## config.mk

```make
export PLATFORM = asap7
export DESIGN_NAME = multicycle_ctrl
export DESIGN_NICKNAME = d
export VERILOG_FILES = /design/src/rtl/multicycle_ctrl.sv
export SDC_FILE = /design/constraint.sdc
export NUM_CORES = 1
export LEC_CHECK = 0
export BUFFER_PORTS_ARGS = -buffer_cell BUFx2_ASAP7_75t_R
export CAP_MARGIN = 25
export CORE_UTILIZATION = 50
export CORNER = TC
export DETAILED_ROUTE_END_ITERATION = 12
export GPL_TIMING_DRIVEN = 0
export PLACE_DENSITY = 0.78
export RECOVER_POWER = 100
export SLEW_MARGIN = 15
export SYNTH_ARGS = -nofsm -noshare
export SYNTH_HDL_FRONTEND = slang
export SYNTH_SLANG_ARGS = --single-unit
```

## constraint.sdc

```tcl
# times in ps, capacitances in fF
create_clock -name clk -period 350 [get_ports clk]
set_input_delay 70 -clock clk [delete_from_list [all_inputs] [get_ports clk]]
set_output_delay 70 -clock clk [all_outputs]
set_load 2 [all_outputs]
```

## src/rtl/multicycle_ctrl.sv

```systemverilog
// Multi-cycle RV32I control sequencer.
// One memory port is shared between instruction fetch and load/store.
// The block also owns the memory handshake, a wait-cycle watchdog, the
// retired-instruction counter and a sticky illegal-opcode/timeout trap.
module multicycle_ctrl #(
  parameter int unsigned TIMEOUT = 16,
  parameter int unsigned CNT_W   = 32
) (
  input  logic             clk,
  input  logic             rst_n,
  input  logic             run,
  input  logic [6:0]       opcode,
  input  logic [2:0]       funct3,
  input  logic             zero,
  input  logic             mem_ready,
  output logic             mem_req,
  output logic             mem_we,
  output logic             addr_sel,
  output logic             pc_write,
  output logic             ir_write,
  output logic             reg_write,
  output logic [1:0]       alu_src_a,
  output logic [1:0]       alu_src_b,
  output logic [2:0]       imm_src,
  output logic [1:0]       alu_op,
  output logic [1:0]       result_src,
  output logic             illegal,
  output logic             trap_cause,
  output logic [CNT_W-1:0] instret,
  output logic [3:0]       state
);

  typedef enum logic [3:0] {
    S_FETCH    = 4'd0,
    S_DECODE   = 4'd1,
    S_EXEC_R   = 4'd2,
    S_EXEC_I   = 4'd3,
    S_MEM_ADDR = 4'd4,
    S_MEM_RD   = 4'd5,
    S_MEM_WR   = 4'd6,
    S_WB_ALU   = 4'd7,
    S_WB_MEM   = 4'd8,
    S_BRANCH   = 4'd9,
    S_TRAP     = 4'd10
  } state_e;

  localparam logic [6:0] OP_R      = 7'b0110011;
  localparam logic [6:0] OP_I      = 7'b0010011;
  localparam logic [6:0] OP_LOAD   = 7'b0000011;
  localparam logic [6:0] OP_STORE  = 7'b0100011;
  localparam logic [6:0] OP_BRANCH = 7'b1100011;

  localparam int unsigned WAIT_W = (TIMEOUT > 0) ? $clog2(TIMEOUT + 1) : 1;
  // The trap fires on the last not-ready cycle, i.e. when the count would reach TIMEOUT.
  localparam logic [WAIT_W-1:0] WAIT_LIMIT = (TIMEOUT > 0) ? WAIT_W'(TIMEOUT - 1) : '0;

  state_e             state_q, state_d;
  logic [WAIT_W-1:0]  wait_q, wait_d;
  logic               fetch_pend_q, fetch_pend_d;
  logic               illegal_q, illegal_d;
  logic               cause_q, cause_d;
  logic [CNT_W-1:0]   instret_q, instret_d;

  logic               fetch_req;
  logic               mem_req_int;
  logic               timeout_hit;
  logic               retire;

  // Request qualification: once a fetch request is raised it is held until ready.
  always_comb begin
    fetch_req   = run | fetch_pend_q;
    mem_req_int = ((state_q == S_FETCH) && fetch_req) ||
                  (state_q == S_MEM_RD) || (state_q == S_MEM_WR);
    timeout_hit = (TIMEOUT != 0) && mem_req_int && !mem_ready && (wait_q == WAIT_LIMIT);
  end

  // Next-state, watchdog, trap and retire bookkeeping.
  always_comb begin
    state_d      = state_q;
    fetch_pend_d = 1'b0;
    illegal_d    = illegal_q;
    cause_d      = cause_q;
    retire       = 1'b0;

    case (state_q)
      S_FETCH: begin
        if (fetch_req) begin
          if (mem_ready) begin
            state_d = S_DECODE;
          end else if (timeout_hit) begin
            state_d = S_TRAP;
          end else begin
            fetch_pend_d = 1'b1;
          end
        end
      end
      S_DECODE: begin
        case (opcode)
          OP_R:               state_d = S_EXEC_R;
          OP_I:               state_d = S_EXEC_I;
          OP_LOAD, OP_STORE:  state_d = S_MEM_ADDR;
          OP_BRANCH:          state_d = S_BRANCH;
          default:            state_d = S_TRAP;
        endcase
      end
      S_EXEC_R, S_EXEC_I: state_d = S_WB_ALU;
      S_MEM_ADDR: state_d = (opcode == OP_LOAD) ? S_MEM_RD : S_MEM_WR;
      S_MEM_RD: begin
        if (mem_ready) begin
          state_d = S_WB_MEM;
        end else if (timeout_hit) begin
          state_d = S_TRAP;
        end
      end
      S_MEM_WR: begin
        if (mem_ready) begin
          state_d = S_FETCH;
          retire  = 1'b1;
        end else if (timeout_hit) begin
          state_d = S_TRAP;
        end
      end
      S_WB_ALU, S_WB_MEM, S_BRANCH: begin
        state_d = S_FETCH;
        retire  = 1'b1;
      end
      S_TRAP:  state_d = S_TRAP;
      default: state_d = S_FETCH;
    endcase

    if ((state_d == S_TRAP) && (state_q != S_TRAP)) begin
      illegal_d = 1'b1;
      cause_d   = timeout_hit;
    end

    // Any state change is an entry into a fresh wait window.
    if (state_d != state_q) begin
      wait_d = '0;
    end else if (mem_req_int && !mem_ready) begin
      wait_d = wait_q + WAIT_W'(1);
    end else begin
      wait_d = wait_q;
    end

    instret_d = retire ? instret_q + CNT_W'(1) : instret_q;
  end

  // State and bookkeeping registers.
  always_ff @(posedge clk or negedge rst_n) begin
    if (!rst_n) begin
      state_q      <= S_FETCH;
      wait_q       <= '0;
      fetch_pend_q <= 1'b0;
      illegal_q    <= 1'b0;
      cause_q      <= 1'b0;
      instret_q    <= '0;
    end else begin
      state_q      <= state_d;
      wait_q       <= wait_d;
      fetch_pend_q <= fetch_pend_d;
      illegal_q    <= illegal_d;
      cause_q      <= cause_d;
      instret_q    <= instret_d;
    end
  end

  // Control outputs decoded from the current state; forced low while in reset.
  always_comb begin
    mem_req    = 1'b0;
    mem_we     = 1'b0;
    addr_sel   = 1'b0;
    pc_write   = 1'b0;
    ir_write   = 1'b0;
    reg_write  = 1'b0;
    alu_src_a  = 2'b00;
    alu_src_b  = 2'b00;
    imm_src    = 3'b000;
    alu_op     = 2'b00;
    result_src = 2'b00;

    if (rst_n) begin
      mem_req = mem_req_int;
      case (state_q)
        S_FETCH: begin
          if (fetch_req && mem_ready) begin
            ir_write   = 1'b1;
            pc_write   = 1'b1;
            alu_src_a  = 2'b00;
            alu_src_b  = 2'b10;
            alu_op     = 2'b00;
            result_src = 2'b10;
          end
        end
        S_DECODE: begin
          alu_src_a = 2'b01;
          alu_src_b = 2'b01;
          imm_src   = 3'b010;
          alu_op    = 2'b00;
        end
        S_EXEC_R: begin
          alu_src_a = 2'b10;
          alu_src_b = 2'b00;
          alu_op    = 2'b10;
        end
        S_EXEC_I: begin
          alu_src_a = 2'b10;
          alu_src_b = 2'b01;
          imm_src   = 3'b000;
          alu_op    = 2'b10;
        end
        S_MEM_ADDR: begin
          alu_src_a = 2'b10;
          alu_src_b = 2'b01;
          alu_op    = 2'b00;
          imm_src   = (opcode == OP_LOAD) ? 3'b000 : 3'b001;
        end
        S_MEM_RD: begin
          addr_sel = 1'b1;
        end
        S_MEM_WR: begin
          addr_sel = 1'b1;
          mem_we   = 1'b1;
        end
        S_WB_ALU: begin
          reg_write  = 1'b1;
          result_src = 2'b00;
        end
        S_WB_MEM: begin
          reg_write  = 1'b1;
          result_src = 2'b01;
        end
        S_BRANCH: begin
          alu_src_a  = 2'b10;
          alu_src_b  = 2'b00;
          alu_op     = 2'b01;
          result_src = 2'b00;
          case (funct3)
            3'b000:  pc_write = zero;
            3'b001:  pc_write = !zero;
            default: pc_write = 1'b0;
          endcase
        end
        default: ;
      endcase
    end
  end

  assign illegal    = illegal_q;
  assign trap_cause = cause_q;
  assign instret    = instret_q;
  assign state      = state_q;

endmodule
```

Yosys cells after proc, flatten, opt, wreduce, memory -nomap -nowiden. Cells that the tools add are included.

Register bits: 44. Latch bits: 0. Memory bits (writable): 0. Bits in read-only memories: 0. Input bits: 15. Output and inout bits: 55. Logic and storage cells: 89. Memories: 0.

$add $sub $neg: 2. Multipliers: 0. Div/mod/pow operators: 0. Magnitude comparators: 0. Equality and inequality tests: 20. Shifts and indexed selects: 0. Muxes and demuxes: 41. Bitwise operators: 1. Reductions and logical operators: 19.

Operators with widths (count): $add A32 B1 Y32 const B (1); $pmux W4 S7 (1); $mux W4 (5); $pmux W2 S2 (5); $mux W1 (17); $eq A4 B3 Y1 const B (4); $eq A4 B4 Y1 const B (4); $pmux W4 S4 (1); $eq A7 B6 Y1 const B (2); $mux W2 (7); $mux W5 (2); $eq A4 B2 Y1 const B (2); $reduce_or A2 Y1 (4); $eq A7 B2 Y1 const B (1); $eq A7 B5 Y1 const B (1); $eq A7 B7 Y1 const B (1); $pmux W1 S2 (3); $reduce_or A3 Y1 (2); $add A5 B1 Y5 const B (1); $eq A5 B4 Y1 const B (1); $logic_and A1 B1 Y1 (5); $eq A4 B1 Y1 const B (1); $logic_not A4 Y1 (1); $ne A4 B4 Y1 (1); other kinds (8) (10).

Logic depth before layout (Yosys ltp). Gate-level depths: netlist of run 1.

Depth in word-level cells: 12. Gate-level depth with buffers: 9.

Worst setup path after synthesis of run 1. Ideal clock, no wire load.

Path kind: reg-to-reg. Start: reg instret_q[6] (netlist: instret[6]). End: reg instret_q[26] (netlist: instret[26]). Setup time: 26.7 ps. Data arrival time: 346.2 ps. Required time: 323.3 ps. Path slack: -22.9 ps. Stages on the path, launching flop included: 8. Buffers on the path: 1. Cells stage by stage: DFFASRHQNx1 -> OR4x1 -> OR5x1 -> OR3x2 -> OR4x1 -> BUFx6f -> OR4x1 -> XNOR2x1.

Longest elaborated chain between the ends: 1.

Ends and longest elaborated chain: from (decl) (RTL line 62) `logic [CNT_W-1:0] instret_q, instret_d;`; from (signal assigned) (RTL line 163) `instret_q <= instret_d;`; $add A32 B1 Y32 (RTL line 145) `instret_d = retire ? instret_q + CNT_W'(1) : instret_q;`.

Every way passes these cells. A chain may end at the register's enable or synchronous reset.

Worst setup path in the final report of run 1.
Start: reg instret_q[5] (netlist: instret[5]). End: reg instret_q[26] (netlist: instret[26]).

The elaborated chain is that of the path after synthesis.

==> results of run 1 <==
metal layers:
layer,up-vias,global-route usage,share of wire,wire [um]
M1,1165,-,-,-
M2,1627,0.1748,0.37,283
M3,163,0.1659,0.50,379
M4,36,0.02474,0.093,71
M5,0,0.02292,0.034,26
M6,0,0,0,0
M7,-,0,0,0
path summary, 6_finish.rpt:
| kind | from | endpoint | slack, ps | cells after the start |
|---|---|---|---|---|
| worst max-delay path | instret[5] | instret[26] | -5 | 7 |
| worst min-delay path | rst_n | instret[19] | 24 | 1 |
| worst max register to register | instret[5] | instret[26] | -5 | 7 |
| worst min register to register | trap_cause | trap_cause | 57 | 1 |
| max in group asynchronous | rst_n | instret[15] | 282 | 1 |
| min in group clk | mem_ready | wait_q[0] | 40 | 3 |
what timing repair did:
action,CTS,global route
pin swaps,7,8
setup buffers,16,6
hold endpoints to repair,0,0
endpoints found under the setup margin,28,28
gates cloned,1,0
resized for setup,7,13
final cells by class:
class / count / area [um^2]
repair buffers: 90 / 6.867
plain buffers: 13 / 1.239
multi-input cells: 175 / 19.83
clock inverters: 1 / 0.08748
flip-flops and latches: 44 / 16.68
tie cells: 45 / 1.968
clock buffers: 7 / 0.6124
fillers: 407 / 25.19
well taps: 64 / 1.866
inverters: 46 / 2.172
layout by cell type, fill, tap and decap left out, types with 4 or more instances in the layout:
cell,instances
INVx1,42
AND3x1,16
NOR2x1,11
XOR2x2,4
OR4x1,7
AND4x1,5
AO21x1,9
OR5x1,10
AND2x2,13
OR3x1,20
XNOR2x1,5
BUFx3,23
OR2x2,7
XNOR2x2,24
TIEHIx1,44
NAND2x1,6
OAI21x1,8
BUFx2,82
DFFASRHQNx1,44
through the flow:
step           hold slack, ps  area (um^2)    util  setup TNS [ps]
2_1_floorplan           48.84        41.49       -          -119.4
3_5_place_dp            59.62        48.25  0.6305          -502.5
6_report                23.69        51.32  0.6707          -7.734
4_1_cts                 31.16        50.58  0.6610          -16.63
5_1_grt                 32.56        51.32  0.6707          -110.6
3_3_place_gp            57.33        48.25  0.6305          -449.0
sequential cells by signal, summed over array words and instances (netlist names):
signal	flops
state	4
instret	32
illegal	1
fetch_pend_q	1
wait_q	5
trap_cause	1
logic make-up (layout without fill, tap and decap cells):
logic type	after synthesis	count (layout)	synth area share
buf+inv	59	157	0.08244
simple gates	108	108	0.2565
xor+xnor	33	33	0.1354
flops	44	44	0.4211
compound gates	34	34	0.1023
other cells	2	45	0.002208
where the power goes:
part           total, mW  leakage [nW]  switching, mW  internal, mW
registers          0.150          7.13         0.0156         0.135
clock network     0.0767         0.750         0.0484        0.0283
logic              0.323          35.3          0.166         0.157
total              0.550          43.2          0.230         0.320
==> impl_metrics.ini, run 1 <==
[grt]
grt_max_degree = 49
first_global_vias = 2845
grt_use_total = 0.07989
overflow = 0
grt_pass1_wl_mm = 1.288

[power_and_ir_drop]
p_per_area_nw_per_um2 = 10720
p_leak_nw = 43.17
peakVddDrop_v = 0.003039
fin_total_pwr_mw = 0.5500

[routing]
via_per_inst = 6.167
vias = 2991
drt_iter0_markers = 102
drc = 0
routed_wl_um = 760
ant_nets = 0
first_pass_iters = 4
routedWlPerCell_um = 1.567

[logic_synthesis]
synthesis.area_um2 = 39.61
yosys.cell_types.count = 40
yosys_warnings = 1
postSynthRegisterBits = 44
ys_seq_area_frac = 0.4211
synthArstFlopShare = 1.000
synth_area_per_cell_um2 = 0.1415
synth_area_leaders = DFFASRHQNx1 (42%), XNOR2x2 (9.7%), INVx1 (4.7%)
ys_top_cells_by_count = DFFASRHQNx1 (44), INVx1 (43), XNOR2x2 (24), OR3x1 (21), AND3x1 (19)
syn_inst = 280
synth_most_common_cell = DFFASRHQNx1
synthFlopType = DFFASRHQNx1
yosysTopAreaCellShare = 0.4211
yosysTopAreaCell = DFFASRHQNx1

[floorplan]
rows = 32
pin_count = 70
core_area_um2 = 76.52
die_x_um = 10.90
dieArea_um2 = 118.8
start_util = 0.5177
die_height_um = 10.90

[sta]
finalCriticalPeriod_ps = 355.1
fmax_mhz = 2816
tightest_slew_ps = 158.1
setup_violations = 3
hold_violations = 0
setup_ws_ps = -5.090
rsz0062_at_grt = yes
slew_headroom = 0.5058
fin_skew_ps = 5.605
min_period_over_period = 1.015
finalMaxSlewViolations = 0

[place]
pre_cts_ws_ps = -48.82
port_buffers = 67
dpl.hpwl_um = 574.4
placed_cells = 454
gp_congestion = 0.5299

[clock_tree]
clockBufferDepth = 2
path_clk_slew_ps = 42
hold_buffers = 0
worstSkewPairLatency_ps = 56
cts.sinks = 44
cts_made_buffers = 5
cts_tree = done
htree_levels = 2
root_buffer = BUFx2

[worst_setup_path]
start_kind = flip-flop
slowest_stage = DFFASRHQNx1
end_kind = flip-flop
cp_data_required_time_ps = 387
critical-path-top-delay-family = simple AND/OR/NAND/NOR gates
cp_num_buf_inv = 1
crit_top_cell = OR4x1
arrival_ps = 392
crit_chain = OR4x1 > OR5x1 > OR3x2 > OR4x2 > BUFx6f > OR4x1 > XNOR2x1
max_stage_delay_ps = 69
critPathKind = flip-flop to flip-flop
crit_fanout = 6

[layout]
layout.nets = 435
fin_cells = 485
syn_to_final_growth_pct = 29.55
n_antenna_cell = 0
drive_above_1_share = 0.4252

[min_path]
hold_path_class = input pin to asynchronous set/reset pin

[run_status]
status = finished, violations left
violations = negative setup slack

[flow_run]
cap_violations = 0
No activity file was read; power rests on OpenSTA's default activity.
==> run 2, diff against run 1 <==
BUFFER_PORTS_ARGS = -buffer_cell BUFx4_ASAP7_75t_R   (was -buffer_cell BUFx2_ASAP7_75t_R)
==> run 2 against run 1 <==
Clock skew rose by 0.75 ps; largest power group unchanged; total power up 9.9%; final area is 6.3% higher; largest cell class unchanged; final cell count is 0.82% higher; highest routed layer unchanged; register-to-register slack got worse by 3 ps; count of clock-buffer cells in the layout down 2; global-route usage is 0.19 points higher; first-iteration DRC count is 20% lower; sequential power about the same; maximum frequency decreased by 0.81%; via count increased by 1.8%; clock power fell by 4.8%; the flow still finishes with violations (negative setup slack).
==> impl_metrics.ini, run 2 (same netlist as run 1, synthesis figures left out) <==
[floorplan]
dieArea_um2 = 118.8
rows = 32
start_util = 0.5177
pin_count = 70
die_height_um = 10.90
die_x_um = 10.90
core_area_um2 = 76.52

[grt]
grt_max_degree = 49
grt_pass1_wl_mm = 1.300
overflow = 0
grt_use_total = 0.08178
first_global_vias = 2848

[place]
port_buffers = 67
place_area_um2 = 50.20
placed_cells = 454
dpl.hpwl_um = 575.6
gp_congestion = 0.5370

[routing]
ant_nets = 0
wl_m4_um = 82
via_per_inst = 6.227
vias = 3045
wl_m2_um = 278
drt_iter0_markers = 82
first_pass_iters = 4
dr_wl_m3_um = 397
drc = 0
routedWlPerCell_um = 1.607
routed_wl_um = 786

[run_status]
status = finished, violations left
violations = negative setup slack

[layout]
drive_above_1_share = 0.4376
largest_reg_flops = 32
layout.nets = 439
syn_to_final_growth_pct = 37.76
n_antenna_cell = 0
utilization = 0.7132
mostFrequentLayoutCell = BUFx4
fin_cells = 489
post-route-cell-area_um2 = 54.57
final_cell_mix = BUFx4 (63), DFFASRHQNx1 (44), TIEHIx1 (44)

[sta]
timing.hold.ws_ps = 20.98
setup_ws_ps = -7.995
rsz0062_at_grt = yes
fmax_mhz = 2793
min_period_over_period = 1.023
hold_violations = 0
setup_violations = 9
fin_skew_ps = 6.354
finalCriticalPeriod_ps = 358.0
slew_headroom = 0.6063
tightest_slew_ps = 126.0
finalMaxSlewViolations = 0
setup_tns_ps = -35.33

[clock_tree]
worstSkewPairLatency_ps = 58
htree_levels = 2
cts_made_buffers = 5
path_clk_slew_ps = 43
root_buffer = BUFx2
hold_buffers = 0
clockBufferDepth = 2
cts_tree = done
cts.sinks = 44

[worst_setup_path]
start_kind = flip-flop
max_stage_delay_ps = 70
cp_num_buf_inv = 1
slowest_stage = DFFASRHQNx1
crit_chain = OR4x1 > OR5x1 > OR3x2 > OR4x2 > BUFx6f > OR4x1 > XNOR2x1
critical-path-top-delay-family = simple AND/OR/NAND/NOR gates
rrSetupSlack_ps = -8
arrival_ps = 398
critPathKind = flip-flop to flip-flop
crit_top_cell = OR4x1
crit_fanout = 6
cp_data_required_time_ps = 390
end_kind = flip-flop

[power_and_ir_drop]
power_frac_clock = 0.121
power_frac_seq = 0.249
peakVddDrop_v = 0.003566
internal-power_mw = 0.3578
p_per_area_nw_per_um2 = 11080
combPwrFrac = 0.630
switching_share = 0.4079
power.switching_mw = 0.2466
p_leak_nw = 50.48

[min_path]
hold_path_class = input pin to asynchronous set/reset pin

[flow_run]
cap_violations = 0
[run 2: changes by cell type in the layout (fill, tap and decap cells not counted), moves of 2 or more]
cell,previous run,this run
BUFx2,82,14
BUFx4,0,63
BUFx6f,3,11
AND3x4,0,4
AND3x2,3,0
INVx3,0,3
INVx2,2,0
[run 2: layer usage]
metal / vias to the layer above / GRT usage / part of all wire
M7: - / 0 / 0
M2: 1625 / 0.1782 / 0.35
M4: 36 / 0.02742 / 0.10
M3: 213 / 0.1664 / 0.51
M5: 0 / 0.02674 / 0.036
M6: 0 / 0 / 0
M1: 1171 / - / -
[run 2: through the flow]
step                      power (mW)  worst slack, ps
final                         0.6045           -7.995
after global placement        0.4577           -41.68
after floorplan               0.3798           -20.80
after CTS                     0.5816           -11.07
after global routing          0.6262           -17.54
after detailed placement      0.4594           -42.93
[run 2: final cells by class]
type	count	area, um^2
fillers	396	21.94
well taps	64	1.866
inverters	46	2.187
clock buffers	5	0.3645
flip-flops and latches	44	16.68
clock inverters	3	0.2770
tie cells	45	1.968
repair buffers	94	9.419
multi-input cells	175	20.38
plain buffers	13	1.429
[run 2: path summary, 6_finish.rpt]
kind	startpoint	to	cells past startpoint
max in group asynchronous	rst_n	instret[5]	1
hold / removal	rst_n	instret[19]	1
min in group clk	mem_ready	wait_q[0]	3
setup reg to reg	instret[7]	instret[30]	7
setup / recovery	instret[7]	instret[30]	7
hold reg to reg	trap_cause	trap_cause	1
[run 2: what timing repair did]
item                                   CTS  global route
setup buffers                           20             5
endpoints found under the hold margin    0             0
gates cloned                             1             1
gates resized for setup                 20            22
pin swaps                               12            12
setup endpoints to repair               28            27
[run 2: power by group through the flow]
| stage | sequential (mW) | combinational, mW | clock [mW] |
|---|---|---|---|
| floorplan | 0.155 | 0.225 | 0 |
| global placement | 0.156 | 0.301 | 0 |
| detailed placement | 0.157 | 0.302 | 0 |
| CTS | 0.150 | 0.357 | 0.0747 |
| global route | 0.152 | 0.396 | 0.0783 |
| finish | 0.151 | 0.381 | 0.0730 |
==> run 3, diff against run 2 <==
CORE_UTILIZATION = 55   (was 50)
PLACE_DENSITY = 0.82   (was 0.78)
SKIP_LAST_GASP = 1   (was not set)
clock period = 410 ps   (was 350 ps; I/O delays follow)
==> run 3 against run 2 <==
The run now ends clean; sequential cell count unchanged; final cell count down 5.9%; count of clock-buffer cells in the layout did not move; critical path depth decreased by 2.
==> impl_metrics.ini, run 3 (same netlist as run 1, synthesis figures left out) <==
[routing]
routedWlPerCell_um = 1.567
vias = 2898
first_pass_iters = 3
drt_iter0_markers = 165
ant_nets = 0
routed_wl_um = 721
via_per_inst = 6.300
drc = 0

[sta]
finalCriticalPeriod_ps = 402.5
setup_tns_ps = 0
hold_violations = 0
finalMaxSlewViolations = 0
timing.hold.ws_ps = 45.61
setup_ws_ps = 7.452
fmax_mhz = 2484
rsz0062_at_grt = no
slew_headroom = 0.3054
fin_skew_ps = 7.099
tightest_slew_ps = 222.3
min_period_over_period = 0.9818
setup_violations = 0

[clock_tree]
htree_levels = 2
worstSkewPairLatency_ps = 59
cts.sinks = 44
root_buffer = BUFx2
cts_made_buffers = 5
hold_buffers = 0
cts_setup_buffers = 0
clockBufferDepth = 2
path_clk_slew_ps = 46
cts_resized = 0
cts_tree = done

[layout]
largest_reg_flops = 32
utilization = 0.7192
fin_cells = 460
drive_above_1_share = 0.3744
syn_to_final_growth_pct = 28.01
n_antenna_cell = 0
final_cell_mix = BUFx4 (66), DFFASRHQNx1 (44), TIEHIx1 (44)
mostFrequentLayoutCell = BUFx4
layout.nets = 412

[place]
dpl.hpwl_um = 573.2
pre_cts_ws_ps = 5.654
port_buffers = 67
placed_cells = 452
gp_congestion = 0.5418

[worst_setup_path]
crit_chain = BUFx2 > BUFx2 > AND2x2 > BUFx2 > BUFx4
critical-path-top-delay-family = buffers and inverters
critPathKind = input pin to primary output
crit_fanout = 48
max_stage_delay_ps = 80
cp_num_buf_inv = 4
end_kind = primary output
cp_data_required_time_ps = 328
crit_top_cell = BUFx2
slowest_stage = BUFx2
arrival_ps = 321
start_kind = input pin
rrSetupSlack_ps = 15

[floorplan]
rows = 31
start_util = 0.5618
dieArea_um2 = 110.0
pin_count = 70
die_height_um = 10.49
die_x_um = 10.49
core_area_um2 = 70.51

[grt]
first_global_vias = 2721
overflow = 0
grt_use_total = 0.08455
grt_pass1_wl_mm = 1.223
grt_max_degree = 49

[power_and_ir_drop]
p_per_area_nw_per_um2 = 8905
p_leak_nw = 43.74
peakVddDrop_v = 0.002938

[min_path]
hold_path_class = input pin to flip-flop

[flow_run]
cap_violations = 0

[run_status]
status = finished clean
run 3: changes by cell type in the layout (fill, tap and decap cells not counted), sizes merged:
cell  previous run  this run
BUF            112        85
run 3: where the power goes:
part,total [mW],switching [mW],internal [mW]
combinational,0.259,0.132,0.127
clock,0.0622,0.0456,0.0165
sequential,0.130,0.0154,0.115
total,0.452,0.193,0.258
run 3: area by class of cell:
class | count | area (um^2)
Tie cell | 45 | 1.968
Inverter | 46 | 2.114
Sequential cell | 44 | 16.68
Timing Repair Buffer | 67 | 6.809
Buffer | 13 | 1.108
Tap cell | 62 | 1.808
Fill cell | 392 | 19.80
Multi-Input combinational cell | 175 | 19.58
Clock buffer | 5 | 0.3645
Clock inverter | 3 | 0.2770
run 3: metal layers:
metal | up-vias | wire length [um] | part of all wire | track usage
M6 | 0 | 0 | 0 | 0
M1 | 1118 | - | - | -
M5 | 0 | 37 | 0.051 | 0.03327
M4 | 50 | 63 | 0.087 | 0.02278
M7 | - | 0 | 0 | 0
M2 | 1549 | 249 | 0.35 | 0.1847
M3 | 181 | 370 | 0.51 | 0.1729
run 3: worst paths after layout:
kind | from | to | cells after the start
max in group asynchronous | rst_n | instret[8] | 1
worst min-delay path | mem_ready | wait_q[0] | 3
min in group asynchronous | rst_n | instret[7] | 1
worst max register to register | instret[6] | instret[30] | 7
worst min register to register | trap_cause | trap_cause | 1
worst max-delay path | rst_n | result_src[1] | 5
run 3: worst register-to-register path: stages (launching register included):
cell	delay, ps
DFFASRHQNx1	82
OR4x1	52
OR5x1	49
OR3x2	47
OR4x1	56
BUFx6f	32
OR4x1	44
XNOR2x1	15
run 3: per-stage QoR:
stage	area [um^2]	total power, mW
after floorplan	41.49	0.3242
after global routing	50.71	0.4690
final	50.71	0.4516
after CTS	50.78	0.4536
after detailed placement	50.14	0.3937
after global placement	50.14	0.3909
